===== config.mk =====
export PLATFORM = ihp-sg13g2
export DESIGN_NAME = mem_stage_flat
export DESIGN_NICKNAME = d
export VERILOG_FILES = /design/src/rtl/mem_stage_if.sv /design/src/rtl/mem_stage.sv /design/src/flat_wrapper.sv
export SDC_FILE = /design/constraint.sdc
export NUM_CORES = 1
export LEC_CHECK = 0
export BUFFER_PORTS_ARGS = -buffer_cell sg13g2_buf_2
export CORE_UTILIZATION = 39
export DETAILED_ROUTE_END_ITERATION = 7
export MAX_ROUTING_LAYER = Metal4
export PLACE_DENSITY = 0.78
export SYNTH_ARGS = -nofsm -noshare
export SYNTH_HDL_FRONTEND = slang
export SYNTH_SLANG_ARGS = --single-unit

===== constraint.sdc =====
create_clock -name CLK -period 2.5 [get_ports CLK]
set_input_delay 0.375 -clock CLK [delete_from_list [all_inputs] [get_ports CLK]]
set_output_delay 0.375 -clock CLK [all_outputs]
set_load 0.05 [all_outputs]

===== src/rtl/mem_stage_if.sv =====
// Data-memory request/ack bus between the MEM stage and data memory.
// Request fields stay valid while dmem_req is high; rdata is valid with ack.
interface mem_stage_if;
  logic        dmem_req;
  logic        dmem_we;
  logic [31:0] dmem_addr;
  logic [31:0] dmem_wdata;
  logic [31:0] dmem_rdata;
  logic        dmem_ack;

  modport master (
    output dmem_req,
    output dmem_we,
    output dmem_addr,
    output dmem_wdata,
    input  dmem_rdata,
    input  dmem_ack
  );

  modport slave (
    input  dmem_req,
    input  dmem_we,
    input  dmem_addr,
    input  dmem_wdata,
    output dmem_rdata,
    output dmem_ack
  );
endinterface


===== src/rtl/mem_stage.sv =====
// MIPS MEM stage: branch resolve, variable-latency data access with
// upstream stall and timeout, and the MEM/WB pipeline register.
module mem_stage #(
  parameter int TIMEOUT    = 16,
  parameter int STALLCNT_W = 16
) (
  input  logic                  CLK,
  input  logic                  RST,
  input  logic                  valid_in,
  input  logic                  branch_in,
  input  logic                  jump_in,
  input  logic                  MemRead_in,
  input  logic                  MemWrite_in,
  input  logic                  RegWrite_in,
  input  logic                  MemtoReg_in,
  input  logic [31:0]           add_in,
  input  logic [31:0]           alu_in,
  input  logic                  aluzero_in,
  input  logic [31:0]           readdata2_in,
  input  logic [4:0]            regdst_in,
  output logic                  pcsrc,
  output logic [31:0]           branch_target,
  output logic                  stall,
  mem_stage_if.master           bus,
  output logic                  valid_out,
  output logic                  RegWrite_out,
  output logic                  MemtoReg_out,
  output logic [31:0]           memdata_out,
  output logic [31:0]           alu_out,
  output logic [4:0]            regdst_out,
  output logic                  misalign_err,
  output logic                  timeout_err,
  output logic [STALLCNT_W-1:0] stall_count
);

  localparam int CW = (TIMEOUT > 2) ? $clog2(TIMEOUT) : 1;
  localparam logic [CW-1:0] WLAST = CW'(TIMEOUT - 1);
  localparam logic [31:0] BADDATA = 32'hDEAD_BEEF;

  typedef enum logic {IDLE, WAIT} state_t;

  state_t        state;
  logic [CW-1:0] wcnt;

  logic acc;
  logic misalign;
  logic mem_op;
  logic is_load;
  logic req;
  logic stall_c;
  logic expire;
  logic got_data;

  assign pcsrc = valid_in & ((branch_in & aluzero_in) | jump_in);
  assign branch_target = add_in;

  always_comb begin
    acc      = valid_in & (MemRead_in | MemWrite_in);
    misalign = acc & (alu_in[1:0] != 2'b00);
    mem_op   = acc & ~misalign;
    is_load  = MemRead_in & ~MemWrite_in;
    req      = 1'b0;
    stall_c  = 1'b0;
    expire   = 1'b0;
    unique case (state)
      IDLE: begin
        req     = mem_op;
        stall_c = mem_op & ~bus.dmem_ack;
      end
      WAIT: begin
        req     = 1'b1;
        expire  = ~bus.dmem_ack & (wcnt == WLAST);
        stall_c = ~bus.dmem_ack & ~expire;
      end
    endcase
    // reset drops the request and releases upstream at once
    if (RST) begin
      req     = 1'b0;
      stall_c = 1'b0;
      expire  = 1'b0;
    end
    got_data = req & bus.dmem_ack & is_load;
  end

  assign stall          = stall_c;
  assign bus.dmem_req   = req;
  assign bus.dmem_we    = MemWrite_in;
  assign bus.dmem_addr  = alu_in;
  assign bus.dmem_wdata = readdata2_in;

  always_ff @(posedge CLK or posedge RST) begin
    if (RST) begin
      state <= IDLE;
      wcnt  <= '0;
    end else begin
      unique case (state)
        IDLE: begin
          if (mem_op & ~bus.dmem_ack) begin
            state <= WAIT;
            wcnt  <= '0;
          end
        end
        WAIT: begin
          if (bus.dmem_ack | expire) state <= IDLE;
          else wcnt <= wcnt + 1'b1;
        end
      endcase
    end
  end

  always_ff @(posedge CLK or posedge RST) begin
    if (RST) begin
      valid_out    <= 1'b0;
      RegWrite_out <= 1'b0;
      MemtoReg_out <= 1'b0;
      memdata_out  <= '0;
      alu_out      <= '0;
      regdst_out   <= '0;
      misalign_err <= 1'b0;
      timeout_err  <= 1'b0;
      stall_count  <= '0;
    end else begin
      if (stall_c) begin
        valid_out    <= 1'b0;
        RegWrite_out <= 1'b0;
      end else begin
        valid_out    <= valid_in;
        RegWrite_out <= RegWrite_in & ~misalign & ~expire;
        MemtoReg_out <= MemtoReg_in;
        alu_out      <= alu_in;
        regdst_out   <= regdst_in;
        memdata_out  <= expire   ? BADDATA :
                        got_data ? bus.dmem_rdata : '0;
      end
      if (misalign) misalign_err <= 1'b1;
      if (expire) timeout_err <= 1'b1;
      if (stall_c && stall_count != '1)
        stall_count <= stall_count + 1'b1;
    end
  end

endmodule


===== src/flat_wrapper.sv =====
// flat-port wrapper written by rule: the top's interface ports become plain ports
module mem_stage_flat 
#(
  parameter int TIMEOUT    = 16,
  parameter int STALLCNT_W = 16
)
  (CLK, RST, valid_in, branch_in, jump_in, MemRead_in, MemWrite_in, RegWrite_in, MemtoReg_in, add_in, alu_in, aluzero_in, readdata2_in, regdst_in, pcsrc, branch_target, stall, valid_out, RegWrite_out, MemtoReg_out, memdata_out, alu_out, regdst_out, misalign_err, timeout_err, stall_count, bus_dmem_req, bus_dmem_we, bus_dmem_addr, bus_dmem_wdata, bus_dmem_rdata, bus_dmem_ack);
  mem_stage_if bus_i ();
  input  logic CLK;
  input  logic RST;
  input  logic valid_in;
  input  logic branch_in;
  input  logic jump_in;
  input  logic MemRead_in;
  input  logic MemWrite_in;
  input  logic RegWrite_in;
  input  logic MemtoReg_in;
  input  logic [31:0] add_in;
  input  logic [31:0] alu_in;
  input  logic aluzero_in;
  input  logic [31:0] readdata2_in;
  input  logic [4:0] regdst_in;
  output logic pcsrc;
  output logic [31:0] branch_target;
  output logic stall;
  output logic valid_out;
  output logic RegWrite_out;
  output logic MemtoReg_out;
  output logic [31:0] memdata_out;
  output logic [31:0] alu_out;
  output logic [4:0] regdst_out;
  output logic misalign_err;
  output logic timeout_err;
  output logic [STALLCNT_W-1:0] stall_count;
  output wire logic [$bits(bus_i.dmem_req)-1:0] bus_dmem_req;
  output wire logic [$bits(bus_i.dmem_we)-1:0] bus_dmem_we;
  output wire logic [$bits(bus_i.dmem_addr)-1:0] bus_dmem_addr;
  output wire logic [$bits(bus_i.dmem_wdata)-1:0] bus_dmem_wdata;
  input wire logic [$bits(bus_i.dmem_rdata)-1:0] bus_dmem_rdata;
  input wire logic [$bits(bus_i.dmem_ack)-1:0] bus_dmem_ack;
  assign bus_dmem_req = bus_i.dmem_req;
  assign bus_dmem_we = bus_i.dmem_we;
  assign bus_dmem_addr = bus_i.dmem_addr;
  assign bus_dmem_wdata = bus_i.dmem_wdata;
  assign bus_i.dmem_rdata = bus_dmem_rdata;
  assign bus_i.dmem_ack = bus_dmem_ack;
  mem_stage #(.TIMEOUT(TIMEOUT), .STALLCNT_W(STALLCNT_W)) u_core (.CLK(CLK), .RST(RST), .valid_in(valid_in), .branch_in(branch_in), .jump_in(jump_in), .MemRead_in(MemRead_in), .MemWrite_in(MemWrite_in), .RegWrite_in(RegWrite_in), .MemtoReg_in(MemtoReg_in), .add_in(add_in), .alu_in(alu_in), .aluzero_in(aluzero_in), .readdata2_in(readdata2_in), .regdst_in(regdst_in), .pcsrc(pcsrc), .branch_target(branch_target), .stall(stall), .bus(bus_i), .valid_out(valid_out), .RegWrite_out(RegWrite_out), .MemtoReg_out(MemtoReg_out), .memdata_out(memdata_out), .alu_out(alu_out), .regdst_out(regdst_out), .misalign_err(misalign_err), .timeout_err(timeout_err), .stall_count(stall_count));
endmodule

# After elaboration in Yosys (flattened, before gate mapping)
# Index checks and enable logic that the tools add are counted.
# totals
regBits,95
elab_cells,58
output_inout_bits,190
inputBits,144
# classes
reduce_logical,3
eq_ne,4
muxes,16
bitwise_logic,22
add_sub_neg,2
# op_table
operator,count
$mux W32,2
$add A16 B1 Y16 const B,1
$ne A16 B16 Y1 const B,1
$and A1 B1 Y1,13
$mux W1,8
$mux W4,2
$pmux W4 S2,1
$not A1 Y1,6
$pmux W1 S2,3
$add A4 B1 Y4 const B,1
$eq A4 B4 Y1 const B,1
$or A1 B1 Y1,3
$ne A2 B1 Y1 const B,1
$ne A2 B2 Y1 const B,1
$reduce_and A2 Y1,1
$reduce_bool A2 Y1,1
$logic_and A1 B1 Y1,1

# Longest topological paths before layout
# Gate-level depths: netlist (run 1).
# depth
word_depth,11
depth_mapped,7
depth_no_buf,6

# Worst setup path after synthesis (run 1)
# No wires, ideal clock.
# synth_timing
path_kind,input to register
from,input port RST
to,register u_core.memdata_out[0]
n_path_buf,2
slack_ns,-0.267
stages,6
required_ns,2.374
arrival_time_ns,2.641
setup_time_ns,0.126
cell_sequence,inv_1 > and2_1 > nand4_1 > buf_4 > buf_8 > o21ai_1
# synth_via
elab_chain_cells,5
elab_cells_between_ends,7
classes_between,5 x mux; 2 x bitwise
# synth_rtl
item,line,rtl
from (decl),flat_wrapper.sv:10,input logic RST;
$mux W1,mem_stage.sv:77,if (RST) begin
named net bus_dmem_req,flat_wrapper.sv:35,output wire logic [$bits(bus_i.dmem_req)-1:0] bus_dmem_req;
$and A1 B1 Y1 (2 in a row),mem_stage.sv:82,got_data = req & bus.dmem_ack & is_load;
$mux W32,mem_stage.sv:133,got_data ? bus.dmem_rdata : '0;
$mux W32,mem_stage.sv:132,memdata_out <= expire ? BADDATA :
to (signal assigned),mem_stage.sv:132,
to (decl),mem_stage.sv:28,"output logic [31:0] memdata_out,"
# The timed path passes the listed nets, and every way through them passes these cells.
# A chain may end at the register's enable or synchronous reset.

# Worst setup path after layout (run 1)
# layout_timing
from,input port alu_in[0]
to,output port stall
# layout_via
elab_chain_cells,7
# layout_rtl
item,line,rtl
from (decl),flat_wrapper.sv:19,input logic [31:0] alu_in;
$reduce_bool A2 Y1,mem_stage.sv:59,misalign = acc & (alu_in[1:0] != 2'b00);
$and A1 B1 Y1,mem_stage.sv:59,
$not A1 Y1,mem_stage.sv:60,mem_op = acc & ~misalign;
$and A1 B1 Y1,mem_stage.sv:60,
$and A1 B1 Y1,mem_stage.sv:68,stall_c = mem_op & ~bus.dmem_ack;
$pmux W1 S2,mem_stage.sv:65,unique case (state)
$mux W1,mem_stage.sv:77,
to (decl),flat_wrapper.sv:25,output logic stall;
# Every way passes these cells.

==> flow_metrics.tcl, run 1 <==
set metrics [dict create \
    critPathBufInv 3 \
    failed_checks "fanout limit" \
    clockRootBuffer "buf_8" \
    cp_slowest_cell "o21ai_1" \
    rows 37 \
    hold_start "RegWrite_in" \
    final_cell_mix "buf_2, dfrbpq_1, o21ai_1" \
    core_region_area_um2 19900 \
    area_growth_pct 24.8 \
    worstSetupPathType "in -> out" \
    final.min_clock_period_ps 1720 \
    post_cts_resized 0 \
    holdPathEnd "u_core.RegWrite_out" \
    viasPerCell 5.65 \
    grt-ovfl-total 0 \
    max_slew_margin 0.807 \
    post-route-period-util 0.688 \
    dp_cells 558 \
    cpPeakStageDelay_ps 250 \
    worst-r2r-cell-count 7 \
    synth_compound_area_frac 0.0820 \
    cp-end-kind "output pin" \
    drv_fanout 1 \
    worst_slew_pin_slew_ps 485 \
    drv_slew 0 \
    h-tree-depth 4 \
    ys_seq_area_frac 0.589 \
    postCtsSetupBuffers 0 \
    first_pass_iters 6 \
    path_common_cell "buf_2" \
    die_x_um 177 \
    synth_cells 432 \
    io_buffers 205 \
    routed_wirelength_um 17500 \
    cts_num_sinks 95 \
    r2r_start "u_core.wcnt[0]" \
    antenna_cells 0 \
    n_tap_cell 0 \
    muxShareOfSynthArea 0.0918 \
    worstPathRequired_ps 2120 \
    hold_ws_ps 243 \
    clock_latency_ps 290 \
    layoutNonFillerInstCount 576 \
    ys_ff_latch 95 \
    fp.dieH_um 177 \
    finClkSkew_ps 4.83 \
    fmax_mhz 582 \
    cts.clk_slew.worst_paths_ps 30 \
    n_fill_cell 1117 \
    num_vias 3252 \
    synth.avg_cell_area_um2 18.3 \
    layout.nets 721 \
    postCtsHoldBufs 0 \
    drc 0 \
    post-dp-hpwl_um 14500 \
    gp_congestion 0.721 \
    critPathMaxFanout 8 \
    status "finished, violations left" \
    synth_cell_type_count 27 \
    fin_tns_setup_ps 0 \
    grt_max_degree 17 \
    pin_count 334 \
    drive_gt1_frac 0.392 \
    ir_drop_uv 3020 \
    arrival_ps 1340 \
    r2r_slack_ps 940 \
    initial_core_util 0.398 \
    grt_pass1_vias 3621 \
    drtAntennaViolNets 0 \
    wire_per_inst_um 30.4 \
    gr-usage-all-layers 0.102 \
    synth_ff_type "dfrbpq_1" \
    hold_path.class "in -> reg" \
    synthSimpleGateAreaFrac 0.0726 \
    maxCapViolCount 0 \
    pwr_density_cell_nw_per_um2 406 \
    cts_tree "built" \
    synth_nets 576 \
    final_common_cell "buf_2" \
    crit_family "buffers and inverters" \
    die_area_um2 31400 \
    synth_comb_area_leader "buffers and inverters" \
    final_area_um2 9860 \
    worstPathCellList "buf_2 > or2_1 > o21ai_1 > nand2_2 > inv_2 > buf_2" \
    finalHoldViolCount 0 \
    reg2reg_to "u_core.alu_out[2]" \
    netlist_area_um2 7900 \
    finalSetupViolCount 0 \
    leakage_uw 0.702 \
    synth_warnings 1 \
    place_area_um2 9100 \
    dr.first_iter.drc_count 105 \
    start_kind "input port" \
    grt_pass1_wl_um 26100 \
    hold_depth 3 \
    antenna_found_initial 0 \
    cts_made_buffers 17 \
    cts_buffer_depth 2 \
    synth-xor-area-share 0.0220 \
    rsz0062_at_grt "no" \
]
==> how the worst max path moves through the flow <==
| stage | startpoint | endpoint | slack, ps | depth (start not counted) |
|---|---|---|---|---|
| global placement | alu_in[0] | u_core.memdata_out[16] | 690 | 7 |
| CTS | alu_in[0] | stall | 770 | 6 |
| finish | alu_in[0] | stall | 780 | 6 |
| floorplan | RST | u_core.memdata_out[0] | 500 | 6 |
| global route | alu_in[0] | stall | 680 | 6 |
| detailed placement | alu_in[0] | u_core.memdata_out[22] | 570 | 7 |
==> flip-flops by register name (all words and copies together), names as in the netlist <==
register             cells
u_core.MemtoReg_out      1
u_core.RegWrite_out      1
u_core.alu_out          32
u_core.memdata_out      32
u_core.misalign_err      1
u_core.regdst_out        5
u_core.stall_count      16
u_core.state             1
u_core.timeout_err       1
u_core.valid_out         1
u_core.wcnt              4
==> through the flow <==
stage / util / worst slack [ps] / power (µW)
CTS: 0.496 / 773 / 4030
floorplan: - / 497 / 2570
global placement: 0.458 / 689 / 2610
finish: 0.496 / 781 / 4000
global route: 0.496 / 682 / 4110
detailed placement: 0.458 / 567 / 2620
==> power breakdown <==
part,switching (µW),internal [µW]
clock network,441,957
registers,44.4,2140
logic,282,137
total,767,3230
==> cell usage after synthesis (4+ instances only) <==
master	instances	share of area
mux2_1	40	0.092
nand4_1	7	0.0096
dfrbpq_1	95	0.59
nand3_1	7	0.0080
xnor2_1	10	0.018
inv_1	40	0.028
nand2_1	16	0.015
a21oi_1	8	0.0092
o21ai_1	59	0.068
buf_4	4	0.0073
and4_1	4	0.0073
nor2_1	6	0.0055
buf_2	6	0.0069
buf_1	99	0.091
and2_1	8	0.0092
==> cells by family (layout without fill, tap and decap cells) <==
family | count (synthesis) | count (layout)
mux | 40 | 40
buf+inv | 153 | 297
xor+xnor | 12 | 12
simple gates | 62 | 62
compound gates | 70 | 70
flops | 95 | 95
==> worst reg2reg max path, stage by stage, from the launching register on <==
cell and delay [ps]:
dfrbpq_1 240, and3_1 170, a21oi_1 110, nand2_2 110
buf_1 170, buf_1 200, buf_1 240, mux2_1 210
==> layout make-up <==
| class | instances | area [µm²] | share of cell area |
|---|---|---|---|
| multi-input combinational | 184 | 2120 | 0.215 |
| inverter | 41 | 227 | 0.0230 |
| timing repair buffer | 238 | 2100 | 0.213 |
| clock inverter | 1 | 5.44 | 0.000552 |
| sequential | 95 | 4650 | 0.472 |
| clock buffer | 17 | 749 | 0.0760 |
==> routing by layer <==
layer,track usage,vias up,wire length [µm]
Metal1,-,1688,-
Metal2,0.174,1521,9190
Metal3,0.124,43,8150
Metal4,0.00359,0,189
Metal5,-,-,0
No activity file was read; power rests on OpenSTA's default activity.
==> run 2, diff against run 1 <==
==> constraint.sdc (replaced) <==
create_clock -name CLK -period 1.5 [get_ports CLK]
set_input_delay 0.225 -clock CLK [delete_from_list [all_inputs] [get_ports CLK]]
set_output_delay 0.225 -clock CLK [all_outputs]
set_load 0.05 [all_outputs]
==> run 2 against run 1 <==
Against the previous run: the flow still finishes with violations (fanout limit); total power grew 67%; combinational power rose by 67%; flip-flop and latch count did not move; utilization is 0.52 points higher; critical path depth decreased by 1; wire length up 1.4%; sequential power up 67%; critical path type is now reg -> out; largest cell class unchanged; largest power group unchanged.
==> flow_metrics.tcl, run 2 (synthesis results as in run 1) <==
set metrics [dict create \
    status "finished, violations left" \
    failed_checks "fanout limit" \
    leakage_uw 0.703 \
    cts_num_sinks 95 \
    first_pass_iters 7 \
    hold_depth 3 \
    viasPerCell 5.59 \
    num_vias 3250 \
    worst_slew_pin_slew_ps 231 \
    cts.clk_slew.worst_paths_ps 30 \
    place_area_um2 9210 \
    finalHoldViolCount 0 \
    drc 0 \
    regArea_um2 4650 \
    arrival_ps 1130 \
    die_x_um 177 \
    finClkSkew_ps 3.65 \
    start_kind "flop" \
    grt-ovfl-total 0 \
    wire_per_inst_um 30.6 \
    drive_gt1_frac 0.411 \
    routed_wirelength_um 17800 \
    antenna_found_initial 0 \
    hold_path.class "in -> reg" \
    max_slew_margin 0.908 \
    final_area_um2 9960 \
    rows 37 \
    initial_core_util 0.398 \
    antenna_cells 0 \
    multiInputGateArea_um2 2120 \
    drtAntennaViolNets 0 \
    core_region_area_um2 19900 \
    cts_buffer_depth 2 \
    rsz0062_at_grt "no" \
    n_tap_cell 0 \
    gp_congestion 0.733 \
    fp.dieH_um 177 \
    grt_pass1_vias 3529 \
    maxCapViolCount 0 \
    io_buffers 205 \
    grt_pass1_wl_um 26400 \
    clock_latency_ps 290 \
    largest_registers "u_core.alu_out (32), u_core.memdata_out (32), u_core.stall_count (16)" \
    cts_tree "built" \
    post-route-period-util 0.904 \
    drv_fanout 1 \
    pin_count 334 \
    fmax_mhz 737 \
    drv_slew 0 \
    final_cell_mix "buf_2, dfrbpq_1, o21ai_1" \
    layout.nets 726 \
    final_common_cell "buf_2" \
    hold_ws_ps 88.2 \
    pre_cts_ws_ps 12.8 \
    postCtsSetupBuffers 0 \
    worst-r2r-cell-count 7 \
    r2r_slack_ps 280 \
    grt_max_degree 17 \
    clockRootBuffer "buf_8" \
    fin_tns_setup_ps 0 \
    post_cts_resized 0 \
    finalSetupViolCount 0 \
    ir_drop_uv 16100 \
    critPathMaxFanout 7 \
    area_growth_pct 26.1 \
    n_fill_cell 1086 \
    final.min_clock_period_ps 1360 \
    post-dp-hpwl_um 14800 \
    pwr_density_cell_nw_per_um2 669 \
    cp-end-kind "output pin" \
    gr-usage-all-layers 0.104 \
    worstSetupPathType "reg -> out" \
    h-tree-depth 4 \
    setup_slack_ps 143 \
    dr.first_iter.drc_count 139 \
    die_area_um2 31400 \
    cts_made_buffers 17 \
    worstPathRequired_ps 1270 \
    postCtsHoldBufs 0 \
]
## run 2: cell types whose count changed in the layout (fill, tap and decap cells not counted)
cell	before	now
inv_2	2	1
buf_1	32	24
buf_8	1	3
buf_2	206	215
buf_4	0	2
inv_4	0	1
## run 2: stage by stage
stage	util	cells	total power, µW
5_1_grt	0.501	581	6850
4_1_cts	0.501	581	6710
2_1_floorplan	-	432	4290
6_report	0.501	581	6660
3_5_place_dp	0.463	563	4370
3_3_place_gp	0.463	563	4350
## run 2: critical path, cell delays in order (launching register included)
cell      delay [ps]
dfrbpq_1         220
and3_1           120
a21oi_1          130
nand2_2          110
inv_2             80
buf_2            180
## run 2: path summary, 6_finish.rpt
check / startpoint / to
max: u_core.wcnt[0] / stall
min reg2reg: u_core.memdata_out[22] / u_core.memdata_out[22]
max reg2reg: u_core.wcnt[0] / u_core.memdata_out[9]
max in group asynchronous: RST / u_core.memdata_out[22]
min: RegWrite_in / u_core.RegWrite_out
min in group asynchronous: RST / u_core.memdata_out[8]
## run 2: cell type report
| cell class | instances | area share |
|---|---|---|
| Clock buffer | 17 | 0.0752 |
| Clock inverter | 1 | 0.000546 |
| Inverter | 41 | 0.0231 |
| Multi-Input combinational cell | 184 | 0.213 |
| Sequential cell | 95 | 0.467 |
| Timing Repair Buffer | 243 | 0.221 |
## run 2: power breakdown
| group | total (µW) | internal [µW] | switching (µW) |
|---|---|---|---|
| clock | 2320 | 1600 | 728 |
| combinational | 701 | 234 | 468 |
| sequential | 3640 | 3570 | 71.5 |
## run 2: metal layers
layer,up-vias,share of wire,global-route usage,routed length [µm]
Metal1,1699,-,-,-
Metal5,-,0,-,0
Metal3,43,0.47,0.125,8270
Metal2,1508,0.53,0.178,9360
Metal4,0,0.0085,0.00302,151
